<file path="src/rtl/gcd_job_sequencer.sv">
// ============================================================================
//  Module   : gcd_job_sequencer
//  Purpose  : Queues GCD operand pairs, sequences an external GCD core one job
//             at a time, short-circuits zero operands and returns results over
//             a valid/ready response port. Optional watchdog: GCD_SEQ_TIMEOUT_EN.
//  Revision : 1.0 - initial release
// ============================================================================
`default_nettype none

module gcd_job_sequencer #(
    parameter int WIDTH   = 32,
    parameter int DEPTH   = 4,
    parameter int TIMEOUT = 4096
) (
    input  logic             clk,
    input  logic             reset,
    input  logic             req_valid,
    output logic             req_ready,
    input  logic [WIDTH-1:0] req_a,
    input  logic [WIDTH-1:0] req_b,
    output logic [WIDTH-1:0] core_in1,
    output logic [WIDTH-1:0] core_in2,
    output logic             core_rst,
    input  logic             core_done,
    input  logic [WIDTH-1:0] core_out,
    output logic             rsp_valid,
    input  logic             rsp_ready,
    output logic [WIDTH-1:0] rsp_gcd,
    output logic             rsp_err,
    output logic             busy
);

    localparam int                 c_PTR_W     = $clog2(DEPTH);
    localparam logic [c_PTR_W:0]   c_DEPTH_CNT = (c_PTR_W+1)'(DEPTH);

    typedef enum logic [2:0] {
        S_IDLE   = 3'd0,
        S_LOAD   = 3'd1,
        S_RUN    = 3'd2,
        S_BYPASS = 3'd3,
        S_HOLD   = 3'd4
    } state_t;

    // ------------------------------------------------------------------------
    // Request FIFO
    // ------------------------------------------------------------------------
    logic [2*WIDTH-1:0] r_mem [DEPTH];
    logic [c_PTR_W-1:0] r_wr_ptr;
    logic [c_PTR_W-1:0] r_rd_ptr;
    logic [c_PTR_W:0]   r_count;

    state_t             r_state;

    logic               w_full;
    logic               w_empty;
    logic               w_push;
    logic               w_pop;
    logic [2*WIDTH-1:0] w_head;
    logic [WIDTH-1:0]   w_head_a;
    logic [WIDTH-1:0]   w_head_b;

    // Full blocks pushes even when a pop happens the same cycle.
    assign w_full    = (r_count == c_DEPTH_CNT);
    assign w_empty   = (r_count == '0);
    assign req_ready = reset & ~w_full;
    assign w_push    = req_valid & req_ready;
    assign w_pop     = (r_state == S_IDLE) & ~w_empty;
    assign w_head    = r_mem[r_rd_ptr];
    assign w_head_a  = w_head[2*WIDTH-1:WIDTH];
    assign w_head_b  = w_head[WIDTH-1:0];

    always_ff @(posedge clk) begin
        if (w_push) begin
            r_mem[r_wr_ptr] <= {req_a, req_b};
        end
    end

    always_ff @(posedge clk) begin
        if (!reset) begin
            r_wr_ptr <= '0;
            r_rd_ptr <= '0;
            r_count  <= '0;
        end else begin
            if (w_push) begin
                r_wr_ptr <= r_wr_ptr + 1'b1;
            end
            if (w_pop) begin
                r_rd_ptr <= r_rd_ptr + 1'b1;
            end
            case ({w_push, w_pop})
                2'b10:   r_count <= r_count + 1'b1;
                2'b01:   r_count <= r_count - 1'b1;
                default: r_count <= r_count;
            endcase
        end
    end

    // ------------------------------------------------------------------------
    // Job sequencer
    // ------------------------------------------------------------------------
    logic [WIDTH-1:0] r_opa;
    logic [WIDTH-1:0] r_opb;
    logic [WIDTH-1:0] r_core_in1;
    logic [WIDTH-1:0] r_core_in2;
    logic             r_core_rst;
    logic             r_load_cnt;
    logic             r_rsp_valid;
    logic [WIDTH-1:0] r_rsp_gcd;

`ifdef GCD_SEQ_TIMEOUT_EN
    localparam int                c_WDOG_W    = $clog2(TIMEOUT + 1);
    localparam logic [c_WDOG_W-1:0] c_WDOG_LAST = c_WDOG_W'(TIMEOUT - 1);

    logic                r_rsp_err;
    logic [c_WDOG_W-1:0] r_wdog;

    assign rsp_err = r_rsp_err;
`else
    logic w_unused_timeout;

    assign w_unused_timeout = ^32'(TIMEOUT);
    assign rsp_err          = 1'b0;
`endif

    always_ff @(posedge clk) begin
        if (!reset) begin
            r_state     <= S_IDLE;
            r_opa       <= '0;
            r_opb       <= '0;
            r_core_in1  <= '0;
            r_core_in2  <= '0;
            r_core_rst  <= 1'b1;
            r_load_cnt  <= 1'b0;
            r_rsp_valid <= 1'b0;
            r_rsp_gcd   <= '0;
`ifdef GCD_SEQ_TIMEOUT_EN
            r_rsp_err   <= 1'b0;
            r_wdog      <= '0;
`endif
        end else begin
            case (r_state)
                S_IDLE: begin
                    r_core_rst <= 1'b1;
                    if (!w_empty) begin
                        r_opa <= w_head_a;
                        r_opb <= w_head_b;
                        // gcd with a zero operand is just the other operand.
                        if ((w_head_a == '0) || (w_head_b == '0)) begin
                            r_state <= S_BYPASS;
                        end else begin
                            r_state    <= S_LOAD;
                            r_core_in1 <= w_head_a;
                            r_core_in2 <= w_head_b;
                            r_load_cnt <= 1'b0;
`ifdef GCD_SEQ_TIMEOUT_EN
                            r_wdog     <= '0;
`endif
                        end
                    end
                end

                S_LOAD: begin
                    if (r_load_cnt) begin
                        r_state    <= S_RUN;
                        r_core_rst <= 1'b0;
                    end else begin
                        r_load_cnt <= 1'b1;
                    end
                end

                S_RUN: begin
                    if (core_done) begin
                        r_rsp_gcd   <= core_out;
                        r_rsp_valid <= 1'b1;
                        r_core_rst  <= 1'b1;
                        r_state     <= S_HOLD;
`ifdef GCD_SEQ_TIMEOUT_EN
                        r_rsp_err   <= 1'b0;
                    end else if (r_wdog == c_WDOG_LAST) begin
                        r_rsp_gcd   <= '0;
                        r_rsp_err   <= 1'b1;
                        r_rsp_valid <= 1'b1;
                        r_core_rst  <= 1'b1;
                        r_state     <= S_HOLD;
                    end else begin
                        r_wdog      <= r_wdog + 1'b1;
`endif
                    end
                end

                S_BYPASS: begin
                    r_rsp_gcd   <= r_opa | r_opb;
                    r_rsp_valid <= 1'b1;
                    r_state     <= S_HOLD;
`ifdef GCD_SEQ_TIMEOUT_EN
                    r_rsp_err   <= 1'b0;
`endif
                end

                S_HOLD: begin
                    if (rsp_ready) begin
                        r_rsp_valid <= 1'b0;
                        r_state     <= S_IDLE;
                    end
                end

                default: begin
                    r_state     <= S_IDLE;
                    r_core_rst  <= 1'b1;
                    r_rsp_valid <= 1'b0;
                end
            endcase
        end
    end

    assign core_in1  = r_core_in1;
    assign core_in2  = r_core_in2;
    assign core_rst  = r_core_rst;
    assign rsp_valid = r_rsp_valid;
    assign rsp_gcd   = r_rsp_gcd;
    assign busy      = (r_state != S_IDLE) | ~w_empty;

endmodule

`default_nettype wire

</file>
<file path="config.mk">
export PLATFORM = asap7
export DESIGN_NAME = gcd_job_sequencer
export DESIGN_NICKNAME = d
export VERILOG_FILES = /design/src/rtl/gcd_job_sequencer.sv
export SDC_FILE = /design/constraint.sdc
export NUM_CORES = 1
export LEC_CHECK = 0
export ABC_AREA = 1
export BUFFER_PORTS_ARGS = -buffer_cell BUFx2_ASAP7_75t_R
export CORE_AREA = 1 1 32.7 32.9
export CORNER = TC
export CTS_CLUSTER_DIAMETER = 40
export DETAILED_ROUTE_END_ITERATION = 8
export DIE_AREA = 0 0 33.7 33.9
export PLACE_DENSITY = 0.52
export SLEW_MARGIN = 20
export SYNTH_ARGS = -nofsm -noshare
export SYNTH_HDL_FRONTEND = slang
export SYNTH_SLANG_ARGS = --single-unit
</file>
<file path="constraint.sdc">
# times in ps, capacitances in fF
create_clock -name clk -period 520 [get_ports clk]
set_input_delay 52 -clock clk [delete_from_list [all_inputs] [get_ports clk]]
set_output_delay 52 -clock clk [all_outputs]
set_load 2 [all_outputs]
</file>
# ---- Word-level counts from Yosys, hierarchy flattened
# Memory sizes are Yosys's and may differ from the RTL's. A register that Yosys moved wholly into a read port is not among the register bits.
# Index checks and enable logic that the tools add are counted.
dict set report totals {
  register_bits 173
  ramBits 256
  in_bits 101
  output_inout_bits 101
  word_cells 78
  memories 1
}
dict set report op_classes {
  add_sub_neg 4
  n_eq_ne 12
  mux 21
  bitwise_logic 10
  n_reduce_logical 18
}
# memory depth word_bits rd rd_clocked_by_memory_dff write_ports line
set memory_table {}
lappend memory_table {r_mem 4 64 1 1 1 47} ;# logic [2*WIDTH-1:0] r_mem [DEPTH];
# cell n
set op_table {}
lappend op_table {{$logic_not 32->1} 2}
lappend op_table {{$pmux 32 s2} 1}
lappend op_table {{$mux 32} 1}
lappend op_table {{$or 32x32->32} 1}
lappend op_table {{$pmux 3 s5} 1}
lappend op_table {{$mux 3} 4}
lappend op_table {{$reduce_and 3->1} 4}
lappend op_table {{$ne 2x2->1 const B} 5}
lappend op_table {{$mux 1} 7}
lappend op_table {{$eq 3x2->1 const B} 2}
lappend op_table {{$eq 3x3->1 const B} 2}
lappend op_table {{$logic_not 3->1} 2}
lappend op_table {{$mux 2} 3}
lappend op_table {{$pmux 3 s2} 1}
lappend op_table {{$reduce_bool 2->1} 3}
lappend op_table {{$not 1->1} 5}
lappend op_table {{$add 2x1->2 const B} 2}
lappend op_table {{$pmux 1 s4} 1}
lappend op_table {{$reduce_and 2->1} 2}
lappend op_table {{$reduce_and 4->1} 1}
lappend op_table {{$reduce_or 2->1} 2}
lappend op_table {{$add 3x1->3 const B} 1}
lappend op_table {{$and 1x1->1} 3}
lappend op_table {{$eq 3x1->1 const B} 1}
lappend op_table {{other kinds (8)} 8}

# ---- Logic depth before layout (Yosys ltp)
# Gate-level depths: netlist of the first run.
dict set report depth {
  ltp_word 6
  ltp_mapped 17
  mapped_depth_nobuf 12
}

# ---- Worst setup path before layout of the first run
# No wires, ideal clock.
dict set report synth_path {
  kind {register to register}
  startpoint {reg (tool-made name)}
  endpoint {reg r_core_in1[18] (netlist: core_in1[18])}
  setup_ps 20.1
  t_arrival_ps 347.7
  t_required_ps 499.9
  slack_ps 152.1
  stages_incl_launch_ff 16
  period_less_slack_ps 367.9
  cell_sequence {DFFHQNx1 -> BUFx6f -> BUFx6f -> BUFx2 -> OA21x2 -> AOI21x1 -> NOR2x1 -> NAND2x1 -> NOR2x1 -> NAND2x1 -> NOR2x1 -> NOR2x2 -> BUFx12f -> BUFx6f -> AOI21x1 -> NOR2x2}
}
# item line
set synth_rtl {}
lappend synth_rtl {{end signal: assignment} 152} ;# r_core_in1 <= w_head_a;
lappend synth_rtl {{end: declaration} 103} ;# logic [WIDTH-1:0] r_core_in1;

==> flow_summary.toml, run 1 <==
[cells_and_area]
final.fill_count = 4647
final_cell_mix = "NOR2x1 (516), DFFHQNx1 (429), BUFx2 (375), OA21x2 (204), NAND2x1 (198)"
diodes = 0
final_nets = 2622
drive_gt1_share_pct = 29.1
fin_util_pct = 33.6
syn_to_final_growth_pct = 12.7
final_common_cell = "NOR2x1"
fin_cells = 2834

[critical_path]
worstSetupStartpointType = "flip-flop"
critPathKind = "reg -> reg"
r2r_cells = 14
cp-end-kind = "flip-flop"
reg2reg_slack_ps = 28
cp.required_ps = 604
worstPathArrival_ps = 576
path_max_fanout = 43

[synth]
synth_area_leaders = "DFFHQNx1 (42%), NOR2x1 (15%), OA21x2 (7.0%)"
syn_area_per_cell_um2 = 0.133
synth.distinct_cells = 29
yosys.area.top_type = "DFFHQNx1"
ys_ff_latch = 431
yosysSeqAreaShare_pct = 42.2
ys.flop_type = "DFFHQNx1"
ys_warn_count = 1
ys_async_sr_fraction_pct = 0
syn-num-nets = 2346
synth_area_um2 = 298
synthDominantCellAreaShare_pct = 42.2
synthCells = 2245

[route]
vias = 19700
dr.pass1.iters = 4
avgViaCountPerCell = 6.93
finalWirelength_um = 7260
first_iter_violations = 279
final_antenna_net_count = 0
drc = 0
routedWlPerCell_um = 2.56

[sta]
holdWs_ps = 11.5
worst_pin_slew_ps = 247
slew_violations = 0
hold_viol_final = 0
setup-tns-final_ps = 0
maxSlewHeadroom_pct = 22.9
min_period_ps = 492
rsz0062_at_grt = "no"
fmax_mhz = 2030
fin_crit_sh_pct = 94.6
setup_violations = 0
fin_worst_skew_ps = 11.5

[placement]
placedCellCount = 2616
gp_congestion = 0.537
port_buffers = 200
dp.final_hpwl_um = 5020

[pwr]
vdd_ir_drop_max_uv = 8050
power_frac_seq_pct = 37.9
power_frac_comb_pct = 47.2
leakage_nw = 283
switching_share_pct = 39.9
switchingPower_mw = 2.08
pwr-share-clk_pct = 14.9
power_density_nw_per_um2 = 15500
p_int_mw = 3.13

[floorplanning]
rows = 117
die-area_um2 = 1140
start_util_pct = 29.8
die_y_um = 33.9
coreArea_um2 = 1000
pin_count = 202
die_x_um = 33.7

[cts]
clock_latency_ps = 99
cts_num_sinks = 431
cts_resized = 0
cts_setup_buffers = 0
cts.reportedPaths.clkPinSlew_ps = 19
cts_tree = "done"
cts_hold_buf = 167
ctsHtreeMaxLevel = 1
cts_made_buffers = 26
clockBufferDepth = 3
cts_root_buf = "BUFx8"

[grt]
grt_pass1_wl_um = 10800
track_usage_pct = 7.47
grt_max_degree = 129
grt_pass1_vias = 17600
gr-total-overflow = 0

[hold_path]
holdPathStages = 4
hp-class = "in -> reg"

[status]
run_status = "finished, final reports clean"

[run]
maxCapViolCount = 0
==> critical path, cell delays in order, from the launching register on <==
cell	delay [ps]
DFFHQNx3	98
BUFx6f	40
BUFx3	36
OAI21x1	17
NOR2x1	15
NOR2x1	42
NOR2x1	28
NAND2x1	18
NOR2x1	13
NAND2x1	19
NOR2x1	20
NOR2x2	22
BUFx6f	40
AOI21x1	24
NOR2x2	15
==> final timing paths <==
| check | from | to |
|---|---|---|
| max | flip-flop | core_in1[24] |
| min | req_a[20] | r_mem[2][52] |
| max reg2reg | flip-flop | core_in1[24] |
| min reg2reg | r_opa[25] | r_opa[25] |
==> through the flow <==
step	total power, mW	area (um2)	worst slack (ps)
final	5.21	336	28.1
after global routing	5.40	336	17.8
after CTS	5.23	335	42.7
after detailed placement	4.45	311	40.2
after global placement	4.44	311	40.6
after floorplan	4.04	298	152
==> cell families (layout without fill, tap and decap cells) <==
group	count (synthesis)	after routing	share of synthesized area [%]
AND/OR/NAND/NOR	792	792	24.5
AO/OA/AOI/OAI	731	731	26.3
buffers and inverters	290	586	6.92
other	1	1	0.0147
flip-flops	431	431	42.2
==> routing by layer <==
layer / track usage [%] / routed length (um)
M2: 19.8 / 3390
M3: 13.8 / 3200
M4: 1.87 / 516
M5: 1.07 / 163
M6: 0 / 0
M7: 0 / 0
==> cell type report <==
class	instances	area (um2)	area share (%)
clock buffers	44	10.5	3.12
clock inverters	4	0.539	0.161
inverters	122	5.51	1.64
multi-input cells	1523	151	45.1
flip-flops and latches	431	126	37.5
well taps	293	8.54	2.55
tie cells	1	0.0437	0.0130
repair buffers	416	33.4	9.94
==> synth_stat cells, types with 5 or more instances <==
| master | n |
|---|---|
| NOR2x1 | 516 |
| DFFHQNx1 | 431 |
| OA21x2 | 204 |
| NAND2x1 | 198 |
| AO21x1 | 184 |
| OAI21x1 | 168 |
| INVx1 | 120 |
| BUFx2 | 115 |
| AOI21x1 | 107 |
| OA211x2 | 44 |
| NAND3x1 | 43 |
| BUFx3 | 25 |
| AOI211x1 | 21 |
| BUFx6f | 14 |
| AND3x1 | 11 |
| NOR2x2 | 11 |
| BUFx12f | 7 |
| AND2x2 | 5 |
| OR2x2 | 5 |
==> flip-flops by register name (all words and copies together) (netlist names), 2 cells and up, named ones only <==
signal    count
r_wr_ptr      2
r_state       3
r_count       3
r_mem       256
r_rd_ptr      2
core_in1     32
core_in2     32
r_opb        32
rsp_gcd      32
r_opa        32
==> power by group through the flow <==
stage,sequential (mW),clock (mW),combinational [mW]
final,1.97,0.775,2.46
after global routing,1.99,0.813,2.59
after CTS,1.98,0.785,2.47
after detailed placement,2.01,0,2.44
after global placement,2.01,0,2.43
after floorplan,1.98,0,2.06
Power figures use the tool's default switching activity.
==> run 2: changes to the inputs <==
--- a/config.mk
+++ b/config.mk
@@ -5,13 +5,12 @@
 export SDC_FILE = /design/constraint.sdc
 export NUM_CORES = 1
 export LEC_CHECK = 0
-export ABC_AREA = 1
 export BUFFER_PORTS_ARGS = -buffer_cell BUFx2_ASAP7_75t_R
-export CORE_AREA = 1 1 32.7 32.9
+export CORE_AREA = 1 1 31.8 32
 export CORNER = TC
 export CTS_CLUSTER_DIAMETER = 40
 export DETAILED_ROUTE_END_ITERATION = 8
-export DIE_AREA = 0 0 33.7 33.9
+export DIE_AREA = 0 0 32.8 33
 export PLACE_DENSITY = 0.52
 export SLEW_MARGIN = 20
 export SYNTH_ARGS = -nofsm -noshare
==> run 2 against run 1 <==
  * The flow now finishes with violations (negative setup slack)
  * Die area shrank 5.3%
  * Final cell count down 1.7%
  * Non-clock buffer count shrank 15
  * Sequential power down 18%
  * Sequential share of layout area is 1.7 points higher
  * Via count is 0.69% higher
  * Clock power is 4.9% higher
  * Worst setup slack got worse by 28 ps
  * Maximum frequency shrank 5.5%
  * Final area down 4.4%
  * Sequential cell count unchanged
  * Routed wire length rose by 1.1%
  * Largest power group is now sequential cells
  * Highest routed layer unchanged
==> flow_summary.toml, run 2 <==
[sta]
slew_violations = 0
rsz0062_at_grt = "no"
maxSlewHeadroom_pct = 32.8
hold_viol_final = 0
fmax_mhz = 1920
holdWs_ps = 4.18
setup_ws_ps = -0.303
fin_crit_sh_pct = 100
setup_violations = 2
fin_worst_skew_ps = 11.8
min_period_ps = 520
worst_pin_slew_ps = 215

[hold_path]
holdPathStages = 3
worstHoldStart = "req_b[1]"
hp-class = "in -> reg"
min_to = "r_mem[3][1]"

[synth]
yosys.area.top_type = "DFFHQNx1"
synthDominantCellAreaShare_pct = 44.5
synth_area_leaders = "DFFHQNx1 (45%), NOR2x1 (9.4%), AO21x1 (8.8%)"
synth_area_um2 = 282
yosysMostFrequentCell = "DFFHQNx1"
synthCells = 2228
ys.flop_type = "DFFHQNx1"
ys_async_sr_fraction_pct = 0
yosysSeqAreaShare_pct = 44.5
ys_warn_count = 1
post_synth_most_frequent_cells = "DFFHQNx1 (431), INVx1 (314), NOR2x1 (302), AO21x1 (284), OA211x2 (203)"
synth.distinct_cells = 25
ys_ff_latch = 431
syn_area_per_cell_um2 = 0.127
syn-num-nets = 2329

[cells_and_area]
largest_reg_flops = 256
diodes = 0
final_nets = 2582
drive_gt1_share_pct = 29.0
fin_area_um2 = 321
final_cell_mix = "DFFHQNx1 (430), BUFx2 (350), INVx1 (312), NOR2x1 (302), AO21x1 (284)"
largest-register = "r_mem"
syn_to_final_growth_pct = 13.6
final_common_cell = "DFFHQNx1"

[cts]
ctsHtreeMaxLevel = 1
cts_tree = "done"
cts_resized = 0
clockBufferDepth = 3
clock_latency_ps = 101
cts_made_buffers = 26
cts_num_sinks = 431
cts.reportedPaths.clkPinSlew_ps = 18
cts_root_buf = "BUFx8"

[route]
drc = 0
first_iter_violations = 509
vias = 19800
final_antenna_net_count = 0
m4_length_um = 572
wl_m3_um = 3190
routedWlPerCell_um = 2.63
topRoutingLayerUsed = "M5"
finalWirelength_um = 7340
dr.pass1.iters = 7
avgViaCountPerCell = 7.10
routedLengthm2_um = 3420

[floorplanning]
die_y_um = 33
start_util_pct = 29.9
coreArea_um2 = 946
die-area_um2 = 1080
pin_count = 202
die_x_um = 32.8
rows = 114

[run]
maxCapViolCount = 0

[critical_path]
reg2reg_slack_ps = -0.3
worstSetupStartpointType = "flip-flop"
cp.required_ps = 594
path_max_fanout = 95
r2r_cells = 8
cp-end-kind = "flip-flop"
critPathKind = "reg -> reg"
reg2reg_to = "core_in1[28]"
worstPathArrival_ps = 594

[pwr]
vdd_ir_drop_max_uv = 4300
finalPower_mw = 3.84
leakage_nw = 273
power_density_nw_per_um2 = 12000

[placement]
dp.final_hpwl_um = 5290
gp_congestion = 0.563
placed_area_um2 = 298
port_buffers = 200

[grt]
gr-total-overflow = 0
track_usage_pct = 7.87
grt_max_degree = 108
grt_pass1_vias = 17800
grt_pass1_wl_um = 10700

[status]
violations = "negative setup slack"
run_status = "complete, but fails checks"
run 2: worst max path at each step:
| stage | endpoint | start |
|---|---|---|
| finish | core_in1[28] | flip-flop |
| global route | core_in1[13] | flip-flop |
| CTS | core_in1[0] | flip-flop |
| detailed placement | core_in1[10] | flip-flop |
| global placement | core_in1[9] | flip-flop |
| floorplan | r_load_cnt | flip-flop |
run 2: power by group:
part           internal [mW]  total, mW  switching [mW]  leakage [nW]
combinational          0.679       1.40           0.723           159
sequential              1.43       1.62           0.195          97.0
clock                  0.448      0.813           0.365          17.7
total                   2.55       3.84            1.28           273
run 2: worst max-delay path, cell delays in order (launching register included):
cell	delay, ps
DFFHQNx3	79
BUFx24	39
OA211x2	68
OR4x1	44
OR5x1	50
OR5x1	58
BUFx6f	43
AND4x1	37
AOI211x1	17
run 2: kinds of logic after synthesis:
group | share of synthesized area (%)
AOI/OAI and AO/OA | 23.7
other | 0.0155
buffers and inverters | 9.71
and+or+nand+nor | 21.8
DFF | 44.5
xor gates and xnor gates | 0.227
run 2: per-layer routing:
layer  vias to the layer above  GRT usage [%]
M7                           -              0
M6                           0              0
M5                           0           1.16
M4                         145           2.10
M3                         905           14.6
M2                       10800           20.6
M1                        7903              -
run 2: what timing repair did:
action                                  4_1_cts  5_1_grt
setup buffers                                 0        0
hold buffers                                132       13
endpoints found under the hold margin       259       13
endpoints found under the setup margin        0        0
run 2: through the flow:
stage                     TNS [ps]  instances  utilization, %  setup WS (ps)
after floorplan                  0       2228               -            103
after global placement           0       2594            31.5           45.7
after detailed placement         0       2594            31.5           43.1
after CTS                        0       2774            33.8           28.8
after global routing             0       2787            33.9           1.89
final                       -0.342       2787            33.9         -0.303
run 2: area by class of cell:
class,instances,area (um2)
fillers,4473,625
multi-input cells,1306,129
flip-flops and latches,431,126
repair buffers,401,31.9
inverters,314,13.8
clock buffers,42,11.0
well taps,286,8.34
clock inverters,6,0.846
tie cells,1,0.0437
==> run 3: changes to the inputs <==
--- a/config.mk
+++ b/config.mk
@@ -5,7 +5,7 @@
 export SDC_FILE = /design/constraint.sdc
 export NUM_CORES = 1
 export LEC_CHECK = 0
-export BUFFER_PORTS_ARGS = -buffer_cell BUFx2_ASAP7_75t_R
+export BUFFER_PORTS_ARGS = -buffer_cell BUFx4_ASAP7_75t_R
 export CORE_AREA = 1 1 31.8 32
 export CORNER = TC
 export CTS_CLUSTER_DIAMETER = 40
==> run 3 against run 2 <==
  * The run now ends clean
  * Worst setup slack improved by 12 ps
  * Worst hold slack improved by 0.92 ps
  * Core utilization increased by 0.38 points
  * Routed wire length shrank 0.74%
  * Final area grew 1.1%
  * Critical path depth up 1
  * Sequential power about the same
  * First-iteration DRC count up 0.79%
  * Clock skew down 1.7 ps
  * Via count shrank 1.0%
==> flow_summary.toml, run 3 (synthesis results as in run 2) <==
[critical_path]
cp-end-kind = "flip-flop"
worstPathArrival_ps = 593
critPathKind = "reg -> reg"
worstSetupStartpointType = "flip-flop"
path_max_fanout = 99
cp.required_ps = 604

[cts]
cts.reportedPaths.clkPinSlew_ps = 19
cts_made_buffers = 25
cts_num_sinks = 431
clockBufferDepth = 3
cts_tree = "done"
cts_root_buf = "BUFx8"
ctsHtreeMaxLevel = 1
clock_latency_ps = 96

[cells_and_area]
final_nets = 2546
multiInputGateArea_um2 = 129
fin_util_pct = 34.3
diodes = 0
largest-register = "r_mem"
final_cell_mix = "DFFHQNx1 (430), INVx1 (312), NOR2x1 (302), AO21x1 (284), OA211x2 (203)"
syn_to_final_growth_pct = 14.9
final.fill_count = 4502
final_common_cell = "DFFHQNx1"
drive_gt1_share_pct = 27.9
regArea_um2 = 126
largest_reg_flops = 256

[floorplanning]
start_util_pct = 29.9
die_y_um = 33
pin_count = 202
rows = 114
coreArea_um2 = 946
die_x_um = 32.8
die-area_um2 = 1080

[sta]
hold_viol_final = 0
fin_worst_skew_ps = 10.1
worst_pin_slew_ps = 247
fin_crit_sh_pct = 97.8
setup-tns-final_ps = 0
min_period_ps = 509
setup_violations = 0
rsz0062_at_grt = "no"
slew_violations = 0
fmax_mhz = 1970
maxSlewHeadroom_pct = 22.8

[pwr]
power_density_nw_per_um2 = 12100
leakage_nw = 284
vdd_ir_drop_max_uv = 4880

[grt]
gr-total-overflow = 0
grt_pass1_wl_um = 10600
grt_pass1_vias = 17400
grt_max_degree = 100
track_usage_pct = 7.84

[placement]
port_buffers = 200
gp_congestion = 0.563
dp.final_hpwl_um = 5110

[route]
routedWlPerCell_um = 2.65
avgViaCountPerCell = 7.13
final_antenna_net_count = 0
finalWirelength_um = 7290
dr.pass1.iters = 4
wl_m3_um = 3150
drc = 0
vias = 19600
first_iter_violations = 513
m4_length_um = 548
routedLengthm2_um = 3400

[status]
run_status = "finished, final reports clean"

[hold_path]
hp-class = "in -> reg"

[run]
maxCapViolCount = 0
## run 3: cell count changes in the layout (fill, tap and decap cells not counted), sizes merged
| cell | change |
|---|---|
| BUF | -38 |
## run 3: area by class of cell
class | count | area share [%]
Multi-Input combinational cell | 1306 | 39.8
Clock inverter | 6 | 0.234
Tie cell | 1 | 0.0135
Clock buffer | 39 | 3.59
Sequential cell | 431 | 38.8
Inverter | 314 | 4.25
Timing Repair Buffer | 366 | 10.8
Tap cell | 286 | 2.57
## run 3: worst max-delay path, cell delays in order (launching register included)
cell      delay [ps]
DFFHQNx3          77
BUFx24            38
OA211x2           69
OR4x1             44
OR5x1             47
OR5x1             58
NAND3x1           31
BUFx6f            31
BUFx3             33
AOI211x1          23
## run 3: layer usage
metal | track usage [%] | vias up | share of wire [%]
M1 | - | 7829 | -
M2 | 20.7 | 10700 | 47
M3 | 14.4 | 890 | 43
M4 | 1.94 | 159 | 7.5
M5 | 1.39 | 0 | 2.6
M6 | 0 | 0 | 0
M7 | 0 | - | 0
## run 3: per-stage QoR
step	hold slack (ps)	instances	worst slack, ps	cell area [um2]	power, mW
4_1_cts	0.0274	2747	31.3	324	3.92
6_report	5.10	2749	11.4	324	3.91
5_1_grt	0.146	2749	13.8	324	4.03
3_5_place_dp	58.4	2583	41.3	303	3.08
3_3_place_gp	59.1	2583	46.6	303	3.07
2_1_floorplan	56.3	2228	103	282	2.77
## run 3: timing repair
action	in CTS	in global routing
gates resized for setup	0	0
setup buffers	0	0
endpoints found under the hold margin	258	5
hold buffers	119	2
## run 3: final timing paths
path	start	to	slack, ps	cells past startpoint
max reg2reg	flip-flop	core_in1[12]	11	9
min	req_a[2]	r_mem[0][34]	5	3
max	flip-flop	core_in1[12]	11	9
min reg2reg	core_in1[20]	core_in1[20]	58	1
## run 3: power breakdown
part           internal, mW  total (mW)  leakage, nW  switching [mW]
logic                 0.717        1.45          168           0.730
registers              1.42        1.62         97.0           0.190
clock network         0.485       0.847         19.0           0.362
total                  2.63        3.91          284            1.28
